**config.mk**
```make
export PLATFORM = asap7
export DESIGN_NAME = ras_stack
export DESIGN_NICKNAME = d
export VERILOG_FILES = /design/src/rtl/ras_stack.sv
export SDC_FILE = /design/constraint.sdc
export NUM_CORES = 1
export LEC_CHECK = 0
export BUFFER_PORTS_ARGS = -buffer_cell BUFx4_ASAP7_75t_R
export CORE_UTILIZATION = 30
export CORNER = TC
export DETAILED_ROUTE_END_ITERATION = 16
export SYNTH_ARGS = -nofsm -noshare
export SYNTH_HDL_FRONTEND = slang
export SYNTH_SLANG_ARGS = --single-unit
```
**constraint.sdc**
```tcl
# times in ps, capacitances in fF
create_clock -name clk -period 375 [get_ports clk]
set_clock_uncertainty 5 [all_clocks]
set_input_delay 18.75 -clock clk [delete_from_list [all_inputs] [get_ports clk]]
set_output_delay 18.75 -clock clk [all_outputs]
set_load 1 [all_outputs]
```
**src/rtl/ras_stack.sv**
```systemverilog
`default_nettype none
// +--------------------------------------------------------------------------+
// | Module      : ras_stack                                                  |
// | Description : Return address stack for the fetch-stage branch predictor. |
// |               Circular storage of DEPTH return addresses with overflow   |
// |               wrap, push+pop replace, flush and pointer checkpoint /     |
// |               restore for misprediction recovery.                        |
// | Ports       : clk, rst_n (async, active low)                             |
// |               clear_i                      - flush (empty the stack)     |
// |               restore_i/_tos_i/_cnt_i      - restore pointer checkpoint  |
// |               push_i, push_addr_i          - call: push return address   |
// |               pop_i                        - return: pop predicted target|
// |               top_o, valid_o               - predicted target / non-empty|
// |               ckpt_tos_o, ckpt_cnt_o       - live pointer state          |
// |               overflow_o, underflow_o      - registered one-cycle pulses |
// | Revision    : 1.0 - initial release                                      |
// +--------------------------------------------------------------------------+
module ras_stack #(
    parameter int XLEN  = 32,
    parameter int DEPTH = 8,
    parameter int PTR_W = $clog2(DEPTH),
    parameter int CNT_W = $clog2(DEPTH + 1)
) (
    input  logic             clk,
    input  logic             rst_n,
    input  logic             clear_i,
    input  logic             restore_i,
    input  logic [PTR_W-1:0] restore_tos_i,
    input  logic [CNT_W-1:0] restore_cnt_i,
    input  logic             push_i,
    input  logic [XLEN-1:0]  push_addr_i,
    input  logic             pop_i,
    output logic [XLEN-1:0]  top_o,
    output logic             valid_o,
    output logic [PTR_W-1:0] ckpt_tos_o,
    output logic [CNT_W-1:0] ckpt_cnt_o,
    output logic             overflow_o,
    output logic             underflow_o
);

    localparam logic [CNT_W-1:0] C_DEPTH = CNT_W'(DEPTH);
    localparam logic [PTR_W-1:0] C_ONE   = PTR_W'(1);

    logic [XLEN-1:0]  r_mem [DEPTH];
    logic [PTR_W-1:0] r_tos;
    logic [CNT_W-1:0] r_cnt;
    logic             r_overflow;
    logic             r_underflow;

    logic [PTR_W-1:0] w_tos_nxt;
    logic [CNT_W-1:0] w_cnt_nxt;
    logic             w_wr_en;
    logic [PTR_W-1:0] w_wr_idx;
    logic             w_overflow_nxt;
    logic             w_underflow_nxt;
    logic             w_empty;
    logic             w_full;

    assign w_empty = (r_cnt == '0);
    assign w_full  = (r_cnt == C_DEPTH);

    always_comb begin
        w_tos_nxt       = r_tos;
        w_cnt_nxt       = r_cnt;
        w_wr_en         = 1'b0;
        w_wr_idx        = r_tos;
        w_overflow_nxt  = 1'b0;
        w_underflow_nxt = 1'b0;
        if (clear_i) begin
            w_tos_nxt = '0;
            w_cnt_nxt = '0;
        end else if (restore_i) begin
            w_tos_nxt = restore_tos_i;
            // Clamp so an out-of-range checkpoint never yields count > DEPTH.
            w_cnt_nxt = (restore_cnt_i > C_DEPTH) ? C_DEPTH : restore_cnt_i;
        end else if (push_i && pop_i) begin
            // Replace the current top; an empty stack gains its first entry
            // at the current pointer without moving it.
            w_wr_en  = 1'b1;
            w_wr_idx = r_tos;
            if (w_empty) begin
                w_cnt_nxt = CNT_W'(1);
            end
        end else if (push_i) begin
            w_tos_nxt = r_tos + C_ONE;
            w_wr_en   = 1'b1;
            w_wr_idx  = r_tos + C_ONE;
            if (w_full) begin
                // Pointer wrap lands on the oldest entry and overwrites it.
                w_overflow_nxt = 1'b1;
            end else begin
                w_cnt_nxt = r_cnt + CNT_W'(1);
            end
        end else if (pop_i) begin
            if (w_empty) begin
                w_underflow_nxt = 1'b1;
            end else begin
                // Entry is left in place; a later restore may re-expose it.
                w_tos_nxt = r_tos - C_ONE;
                w_cnt_nxt = r_cnt - CNT_W'(1);
            end
        end
    end

    always_ff @(posedge clk or negedge rst_n) begin
        if (!rst_n) begin
            r_tos       <= '0;
            r_cnt       <= '0;
            r_overflow  <= 1'b0;
            r_underflow <= 1'b0;
        end else begin
            r_tos       <= w_tos_nxt;
            r_cnt       <= w_cnt_nxt;
            r_overflow  <= w_overflow_nxt;
            r_underflow <= w_underflow_nxt;
        end
    end

    always_ff @(posedge clk or negedge rst_n) begin
        if (!rst_n) begin
            for (int i = 0; i < DEPTH; i++) begin
                r_mem[i] <= '0;
            end
        end else if (w_wr_en) begin
            r_mem[w_wr_idx] <= push_addr_i;
        end
    end

    assign valid_o     = !w_empty;
    assign top_o       = w_empty ? '0 : r_mem[r_tos];
    assign ckpt_tos_o  = r_tos;
    assign ckpt_cnt_o  = r_cnt;
    assign overflow_o  = r_overflow;
    assign underflow_o = r_underflow;

endmodule
`default_nettype wire

```
# Yosys cells after proc, flatten, opt, wreduce, memory -nomap -nowiden
# Cells that the tools add are included.
[totals]
elab_cells = 77
register_bits = 265
[op_classes]
n_mux = 41
n_reduce_logical = 8
eq_ne = 6
magnitude_cmp = 4
addsub = 4
bitwise_logic = 2
[ops]
columns = ["cell", "n"]
rows = [
  ["256-bit bitwise mux", 1],
  ["32-bit 2-to-1 mux", 4],
  ["32-bit binary-select mux with 3-bit select", 1],
  ["32-bit demux with 3-bit select", 1],
  ["4-bit 2-to-1 mux", 9],
  ["3-bit 2-to-1 mux", 10],
  ["1-bit 2-to-1 mux", 15],
  ["5-bit by 4-bit != test with 1-bit output, second input constant", 2],
  ["4-bit >= comparator, second input constant", 2],
  ["4-bit != test, second input constant", 2],
  ["3-bit inverter with 4-bit output", 2],
  ["5-bit nonzero test", 1],
  ["4-bit by 1-bit adder with 4-bit output, second input constant", 1],
  ["4-bit == test, second input constant", 1],
  ["4-bit greater-than comparator, second input constant", 1],
  ["4-bit zero test", 1],
  ["4-bit by 1-bit < comparator with 1-bit output, second input constant", 1],
  ["4-bit AND reduction", 1],
  ["4-bit nonzero test", 1],
  ["4-bit by 1-bit subtractor with 4-bit output, second input constant", 1],
  ["3-bit by 1-bit adder with 3-bit output, second input constant", 1],
  ["3-bit != test, second input constant", 1],
  ["3-bit AND reduction", 1],
  ["3-bit by 1-bit subtractor with 3-bit output, second input constant", 1],
  ["2 further kinds", 3],
]

# Logic depth before layout (Yosys ltp)
# Gate-level depths: netlist of the first run.
[logic_depth]
word_depth = 11
ltp_mapped = 9
depth_no_buf = 5

# Least setup slack after synthesis of the first run
# No wires, ideal clock.
[synth_path]
path_type = "reg-to-reg"
startpoint = "reg r_tos[2] (netlist: ckpt_tos_o[2])"
endpoint = "reg r_mem[100] (netlist name)"
path_buffers = 2
path_stages_with_launch = 8
slack_ps = 92.9
arrival_time_ps = 258.3
path_cell_list = "DFFASRHQNx1 INVx1 OR4x1 AO21x1 BUFx3 BUFx4f NAND2x1 OA21x2"
[synth_between]
elab_chain_cells = 11
[synth_lines]
columns = ["element", "line_no", "text"]
rows = [
  ["start: declaration", "45", "logic [PTR_W-1:0] r_tos;"],
  ["start signal: assignment", "112", "r_tos <= w_tos_nxt;"],
  ["3-bit by 1-bit adder with 3-bit output", "87", "w_wr_idx = r_tos + C_ONE;"],
  ["3-bit 2-to-1 mux", "84", "end else if (push_i) begin"],
  ["3-bit 2-to-1 mux", "76", "end else if (push_i && pop_i) begin"],
  ["3-bit 2-to-1 mux", "72", "end else if (restore_i) begin"],
  ["3-bit 2-to-1 mux (*)", "69", "if (clear_i) begin"],
  ["3-bit inverter with 4-bit output (implied by the code) (*)", "125", "r_mem[w_wr_idx] <= push_addr_i;"],
  ["4-bit >= comparator (implied by the code) or 4-bit by 1-bit < comparator with 1-bit output (tied branches)", "125", ""],
  ["1-bit logical AND (implied by the code)", "125", ""],
  ["32-bit 2-to-1 mux (implied by the code)", "125", ""],
  ["32-bit demux with 3-bit select (*)", "125", ""],
  ["256-bit bitwise mux (*)", "125", ""],
  ["end signal: indexed assignment", "125", ""],
  ["end: declaration", "44", "logic [XLEN-1:0] r_mem [DEPTH];"],
]
# Every way passes the cells marked *; elsewhere a longest branch is shown, timed or not.
# A chain may end at the register's enable or synchronous reset.

# Worst setup path after layout of the first run
[layout_path]
startpoint = "reg r_tos[0] (netlist: ckpt_tos_o[0])"
endpoint = "out top_o[28]"
[layout_between]
elab_chain_cells = 5
[layout_lines]
columns = ["element", "line_no", "text"]
rows = [
  ["3-bit inverter with 4-bit output (implied by the code)", "130", "assign top_o = w_empty ? '0 : r_mem[r_tos];"],
  ["32-bit binary-select mux with 3-bit select", "130", ""],
  ["32-bit 2-to-1 mux (implied by the code) (2 in series)", "130", ""],
  ["32-bit 2-to-1 mux", "130", ""],
  ["end: declaration", "33", "output logic [XLEN-1:0] top_o,"],
]
# No other way between the ends. The select of a mux whose other input is x is not followed.

==> results of run 1 <==
## cells in the final DEF (no fill, tap or decap), drive strengths merged, types with 2 or more instances in the layout
| master | n |
|---|---|
| OAI21 | 4 |
| BUF | 307 |
| NAND2 | 356 |
| AO211 | 2 |
| INV | 153 |
| AO21 | 38 |
| TIEHI | 265 |
| AND2 | 4 |
| AND4 | 4 |
| AOI21 | 3 |
| NOR2 | 33 |
| OR4 | 5 |
| OA211 | 131 |
| OA21 | 230 |
| AO32 | 4 |
| AND3 | 33 |
| DFFASRHQN | 265 |
| XOR2 | 2 |
| OR3 | 74 |
## cell usage after synthesis (2+ instances only)
| cell | n | area [um2] |
|---|---|---|
| AND2x2 | 4 | 0.350 |
| AND3x1 | 33 | 2.89 |
| AND4x1 | 4 | 0.408 |
| AO211x2 | 2 | 0.467 |
| AO21x1 | 38 | 3.32 |
| AO32x1 | 4 | 0.467 |
| AOI21x1 | 3 | 0.350 |
| BUFx12f | 9 | 2.36 |
| BUFx2 | 68 | 4.96 |
| BUFx3 | 26 | 2.27 |
| BUFx4f | 4 | 0.467 |
| BUFx6f | 5 | 0.729 |
| DFFASRHQNx1 | 265 | 100 |
| INVx1 | 144 | 6.30 |
| INVx2 | 2 | 0.117 |
| NAND2x1 | 356 | 31.1 |
| NOR2x1 | 32 | 2.80 |
| OA211x2 | 131 | 15.3 |
| OA21x2 | 230 | 23.5 |
| OAI21x1 | 4 | 0.467 |
| OR3x1 | 73 | 6.39 |
| OR4x1 | 5 | 0.510 |
| XOR2x2 | 2 | 0.321 |
## power by group through the flow
stage	Combinational (mW)	Sequential [mW]	Clock (mW)
floorplan	0.865	1.37	0
global placement	1.03	1.39	0
detailed placement	1.04	1.39	0
CTS	1.15	1.37	0.663
global route	1.22	1.39	0.688
finish	1.17	1.37	0.656
## cell families after synthesis
group,synth area share [%]
buf+inv,8.27
fa+ha+maj,0.0982
other cells,0.0210
flops,48.3
xor+xnor,0.238
simple gates,21.6
compound gates,21.4
## worst max-delay path by stage
| stage | endpoint | startpoint | cells after the start |
|---|---|---|---|
| 2_1_floorplan | r_mem[100] | ckpt_tos_o[2] | 7 |
| 3_5_place_dp | r_mem[58] | ckpt_tos_o[1] | 6 |
| 5_1_grt | top_o[8] | ckpt_tos_o[0] | 8 |
| 3_3_place_gp | top_o[29] | ckpt_tos_o[0] | 7 |
| 4_1_cts | top_o[8] | ckpt_tos_o[0] | 8 |
| 6_report | top_o[28] | ckpt_tos_o[0] | 8 |
## final cells by class
class	instances	area, um2
fill	3317	435
sequential	265	100
multi-input combinational	932	90.7
timing repair buffer	285	30.5
tie	265	11.6
tap	243	7.09
inverter	146	6.50
clock buffer	22	5.74
clock inverter	8	1.05
## metal layers
layer	GRT usage, %	wire length, um	part of all wire, %	vias to the layer above
M1	-	-	-	5453
M2	19.0	2070	41	8882
M3	15.2	2490	49	870
M4	1.10	443	8.7	81
M5	0.993	83	1.6	0
M6	0	0	0	0
M7	0	0	0	-
## tightest hold or removal path: stages
cell,delay (ps)
BUFx2,15
BUFx4,24
BUFx2,27
AO21x1,26
## sequential cells by signal, summed over array words and instances (netlist names)
signal,count
ckpt_tos_o,3
underflow_o,1
ckpt_cnt_o,4
r_mem,256
overflow_o,1
## timing repair
action | in CTS | in global routing
endpoints found under the setup margin | 32 | 33
pin swaps | 10 | 11
setup buffers | 7 | 0
endpoints found under the hold margin | 328 | 18
cloned | 18 | 5
hold buffers | 126 | 7
==> results.md, run 1 <==
- Outcome: finished, violations left
- Violated checks: setup timing
- Net Switching: 985 uW
- GRT Resource Usage Total: under 10%
- Antenna diodes: 0
- Top delay family on crit path: buffers and inverters
- Seq cells post-synth: 265
- DRT Pass-1 Iters: 6
- WP data arrival: 355 ps
- Combinational Power Share: 36.5%
- Residual DRC: 0
- Syn Inst Count: 1456
- DP Area: 229 um2
- First-pass GRT wire length: between 7000 and 8000 um
- Worst path buffer plus inverter count: 4
- Flop pwr share: between 40% and 50%
- Synth warnings: 1
- Largest stage delay, worst path: 60 ps
- Largest net degree at the start of global routing: 85
- Fin cells: between 2000 and 2500
- Share of layout cells above drive strength 1: 36.7%
- Seq/Total Area, Yosys: 48.3%
- I/O pin count: 87
- H-tree lvl count: 1
- Clock tree sinks: 265
- Avg Cell Area, Syn: roughly 0.14 um2
- Vias per cell: approximately 7.1
- Worst-case reg-to-reg path depth: 9
- Max cap viols: 0
- Pwr Total: 3.19 mW
- Max clock buf depth: 3
- Inst Count DP: 1973
- Hold Path Depth: 4
- Wire length per cell: roughly 2.3 um
- Final worst setup slack: -4.06 ps
- FF-to-FF setup slack: 9 ps
- Mapped cell area: 208 um2
- CTS buffer count: 17
- Cell Pwr Density: 12600 nW/um2
- Hold path startpoint: push_addr_i[16]
- Final Critical Period: 379 ps
- Total wire length: 5090 um
- Pre-CTS setup slack: 47.5 ps
- Detailed Place HPWL: 2750 um
- Leak pwr: 193 nW
- CP required: between 300 and 400 ps
- Port bufs: 86
- Min-delay worst type: primary input to flip-flop
- Vias in the first global route: approximately 14000
- Hold Vio Cnt, Final: 0
- Skew-Pair Late Insertion Delay: about 89 ps
- Routed Antenna Nets: 0
- Worst Setup End Kind: output port
- Initial core utilization: 30.2%
- Max Freq: 2640 MHz
- Clock Tree Root: BUFx8
- FF-to-FF End: r_mem[95]
- CP Max Fanout: 9
- Cell Chain, Critical Path: BUFx3, BUFx12f, BUFx16f, NAND2x2, OA211x2, OR3x1, AND3x1, BUFx4f
- Initial DRC count: 441
- Unrepaired setup endpoints after global routing: true
- Cell variety after synth: 35
- # setup viols final: 18
- P&R area growth vs syn: 22.0%
- Ys flop type: DFFASRHQNx1
- Worst Max-Slew Pin Slew: 170 ps
- Ys async rst share: 100%
- Sw frac: 30.8%
- Post-layout util: 36.8%
- Hold slack: 1.36 ps
- Worst r2r src: ckpt_tos_o[0]
- Slew Limit Fails: 0
- Hold Path End: r_mem[208]
- Clk network pwr share: 20.5%
- Aggregate global routing overflow: 0
- Worst vdd rail ir drop: 3950 uV
- Setup_tns: -35.0 ps
- Final clock period utilization by the worst path: 101%
- Max_slew headroom: 46.8%
- Critical path type: flip-flop to output port
- Startpoint types: flip-flop
- TritonCTS clock tree: done
- Vias: ~15000
- Int Pwr: 2.21 mW
- Final net count: 1958
- Routability cong.: roughly 0.53
- Core area: 689 um2
- Die width: roughly 28 um
- Site Rows: 97
- Final Cell Area: 254 um2
- Slowest-stage cell, CP: DFFASRHQNx1
- Die area: 802 um2
- Worst-path clk slew: 17 ps
- Die height: between 20 and 30 um
No activity file was read; power rests on OpenSTA's default activity.
==> inputs of run 2 (changes only) <==
--- a/config.mk
+++ b/config.mk
@@ -6,9 +6,11 @@
 export NUM_CORES = 1
 export LEC_CHECK = 0
 export BUFFER_PORTS_ARGS = -buffer_cell BUFx4_ASAP7_75t_R
-export CORE_UTILIZATION = 30
+export CORE_UTILIZATION = 55
 export CORNER = TC
 export DETAILED_ROUTE_END_ITERATION = 16
+export PLACE_DENSITY = 0.75
+export REMOVE_ABC_BUFFERS = 1
 export SYNTH_ARGS = -nofsm -noshare
 export SYNTH_HDL_FRONTEND = slang
 export SYNTH_SLANG_ARGS = --single-unit
==> run 2 against run 1 <==
Compared with the run above:
- the flow still finishes with violations (setup timing)
- non-clock buffer count up 37
- routed wire length shrank 6.4%
- register-to-register slack worse by 40 ps
- combinational power grew 4%
- design area up 1.6%
==> results.md, run 2 (synthesis results as in run 1) <==
- Unrepaired setup endpoints after global routing: true (unchanged)
- Routability cong.: 0.553 (was 0.526)
- Max_slew headroom: 21.3% (was 46.8%)
- Inst Count DP: 1869 (was 1973)
- Cell Pwr Density: 12800 nW/um2 (was 12600 nW/um2)
- Vias: 15500 (was 15300)
- WP data arrival: 487 ps (was 355 ps)
- Most flops, register: r_mem (unchanged)
- Min-delay worst type: primary input to flip-flop (unchanged)
- I/O pin count: 87 (unchanged)
- Final Cell Area: 258 um2 (was 254 um2)
- DRT Pass-1 Iters: 4 (was 6)
- Clock tree sinks: 265 (unchanged)
- Hold Path End: underflow_o (was r_mem[208])
- Startpoint types: flip-flop (unchanged)
- Detailed Place HPWL: 2420 um (was 2750 um)
- GRT Resource Usage Total: 12.5% (was 7.43%)
- FF-to-FF End: r_mem[199] (was r_mem[95])
- Max clock buf depth: 3 (unchanged)
- Worst-case reg-to-reg path depth: 9 (unchanged)
- Residual DRC: 0 (unchanged)
- Antenna diodes: 0 (unchanged)
- Share of layout cells above drive strength 1: 39.7% (was 36.7%)
- Skew-Pair Late Insertion Delay: 94 ps (was 89 ps)
- Top delay family on crit path: buffers and inverters (unchanged)
- Critical path type: flip-flop to flip-flop (was flip-flop to output port)
- Worst Max-Slew Pin Slew: 252 ps (was 170 ps)
- Vias in the first global route: 14100 (was 13600)
- Crit path depth: 9 (was 8)
- Core area: 372 um2 (was 689 um2)
- Site Rows: 71 (was 97)
- Slew Limit Fails: 0 (unchanged)
- Clock Tree Root: BUFx4 (was BUFx8)
- Hold path startpoint: pop_i (was push_addr_i[16])
- Routed Antenna Nets: 0 (unchanged)
- Pwr Total: 3.29 mW (was 3.19 mW)
- TritonCTS clock tree: done (unchanged)
- Hold Path Depth: 5 (was 4)
- Violated checks: setup timing (unchanged)
- Final net count: 2013 (was 1958)
- Max Freq: 2460 MHz (was 2640 MHz)
- Vias per cell: 7.27 (was 7.06)
- Pre-CTS setup slack: 52.0 ps (was 47.5 ps)
- Largest net degree at the start of global routing: 87 (was 85)
- CP required: 456 ps (was 351 ps)
- Cell Chain, Critical Path: BUFx3, BUFx3, XNOR2x1, OR3x2, NOR2x2, BUFx10, NOR2x1, AO21x1, BUFx2 (was BUFx3, BUFx12f, BUFx16f, NAND2x2, OA211x2, OR3x1, AND3x1, BUFx4f)
- Die area: 460 um2 (was 802 um2)
- Wire length per cell: 2.23 um (was 2.35 um)
- Max cap viols: 0 (unchanged)
- DP Area: 227 um2 (was 229 um2)
- Worst-path clk slew: 16 ps (was 17 ps)
- H-tree lvl count: 2 (was 1)
- # setup viols final: 46 (was 18)
- P&R area growth vs syn: 23.9% (was 22.0%)
- Total wire length: 4760 um (was 5090 um)
- Worst path buffer plus inverter count: 4 (unchanged)
- Leak pwr: 200 nW (was 193 nW)
- Outcome: finished, violations left (unchanged)
- FF-to-FF setup slack: -32 ps (was 9 ps)
- Most common cell after layout, fill and taps aside: NAND2x1 (unchanged)
- CP Max Fanout: 62 (was 9)
- Largest stage delay, worst path: 65 ps (was 60 ps)
- Initial DRC count: 336 (was 441)
- Final clock period utilization by the worst path: 108% (was 101%)
- Most frequent cells in the layout: 328 x NAND2x1, 265 x DFFASRHQNx1, 265 x TIEHIx1, 230 x OA21x2, 181 x BUFx2 (was 350 x NAND2x1, 265 x DFFASRHQNx1, 265 x TIEHIx1, 230 x OA21x2, 142 x INVx1)
- Die width: 21.4 um (was 28.3 um)
- First-pass GRT wire length: 7460 um (was 7680 um)
- Worst vdd rail ir drop: 3950 uV (about the same)
- Cell mode on critical path: BUFx3
- Die height: 21.4 um (was 28.3 um)
- Port bufs: 86 (unchanged)
- Hold Vio Cnt, Final: 0 (unchanged)
- Fin cells: 2132 (was 2166)
- Slowest-stage cell, CP: DFFASRHQNx1 (unchanged)
- Final worst setup slack: -31.5 ps (was -4.06 ps)
- Fillcell total: 1861 (was 3317)
- Worst Setup End Kind: flip-flop (was output port)
- Max reg flops: 256 (unchanged)
- Initial core utilization: 55.9% (was 30.2%)
- Worst r2r src: ckpt_tos_o[0] (unchanged)
- Final Critical Period: 407 ps (was 379 ps)
- CTS buffer count: 34 (was 17)
- Aggregate global routing overflow: 0 (unchanged)
==> run 2: cell count changes in the layout (fill, tap and decap cells not counted), sizes merged <==
cell	delta
CKINVDC	-1
BUF	+72
INV	-4
==> run 2: cell type report <==
cell class / instances / area [um2] / share of cell area [%]
Clock buffer: 57 / 8.00 / 3.11
Clock inverter: 2 / 0.146 / 0.0566
Inverter: 146 / 6.49 / 2.52
Multi-Input combinational cell: 932 / 91.9 / 35.7
Sequential cell: 265 / 100 / 39.0
Tap cell: 142 / 4.14 / 1.61
Tie cell: 265 / 11.6 / 4.50
Timing Repair Buffer: 322 / 34.8 / 13.5
Timing Repair inverter: 1 / 0.0583 / 0.0226
==> run 2: per-stage QoR <==
step | utilization (%) | setup TNS, ps | hold slack (ps)
detailed placement | 61.0 | 0 | 31.4
CTS | 68.8 | -118 | 2.02
finish | 69.3 | -500 | 5.74
floorplan | - | -260374 | -7.41
global placement | 61.0 | 0 | 31.0
global route | 69.3 | -1034 | 2.22
==> run 2: routing by layer <==
metal	track usage, %	vias up	routed length, um
M1	-	5575	-
M2	31.5	8605	1650
M3	25.4	1215	2340
M4	2.53	103	680
M5	1.88	2	90
M6	0	0	2
M7	0	-	0
==> run 2: report_power, final <==
group          internal [mW]  switching, mW  leakage [nW]
Combinational          0.744          0.472           138
Clock                  0.392          0.297          10.5
Sequential              1.17          0.211          51.5
==> run 2: repair_timing <==
action	4_1_cts	5_1_grt
cloned	22	3
setup buffers	10	3
pin swaps	49	46
endpoints found under the setup margin	32	32
hold buffers	166	0
hold endpoints to repair	351	0
==> run 2: worst min-delay path: stages <==
cell,delay [ps]
BUFx2,15
BUFx4,30
BUFx2,21
AND4x1,14
BUFx2,17
==> run 2: worst max path at each step <==
stage | to | from
3_5_place_dp | r_mem[186] | ckpt_tos_o[1]
3_3_place_gp | r_mem[227] | ckpt_tos_o[1]
4_1_cts | top_o[6] | ckpt_tos_o[0]
6_report | r_mem[199] | ckpt_tos_o[0]
5_1_grt | r_mem[200] | ckpt_tos_o[0]
2_1_floorplan | r_mem[0] | ckpt_tos_o[0]
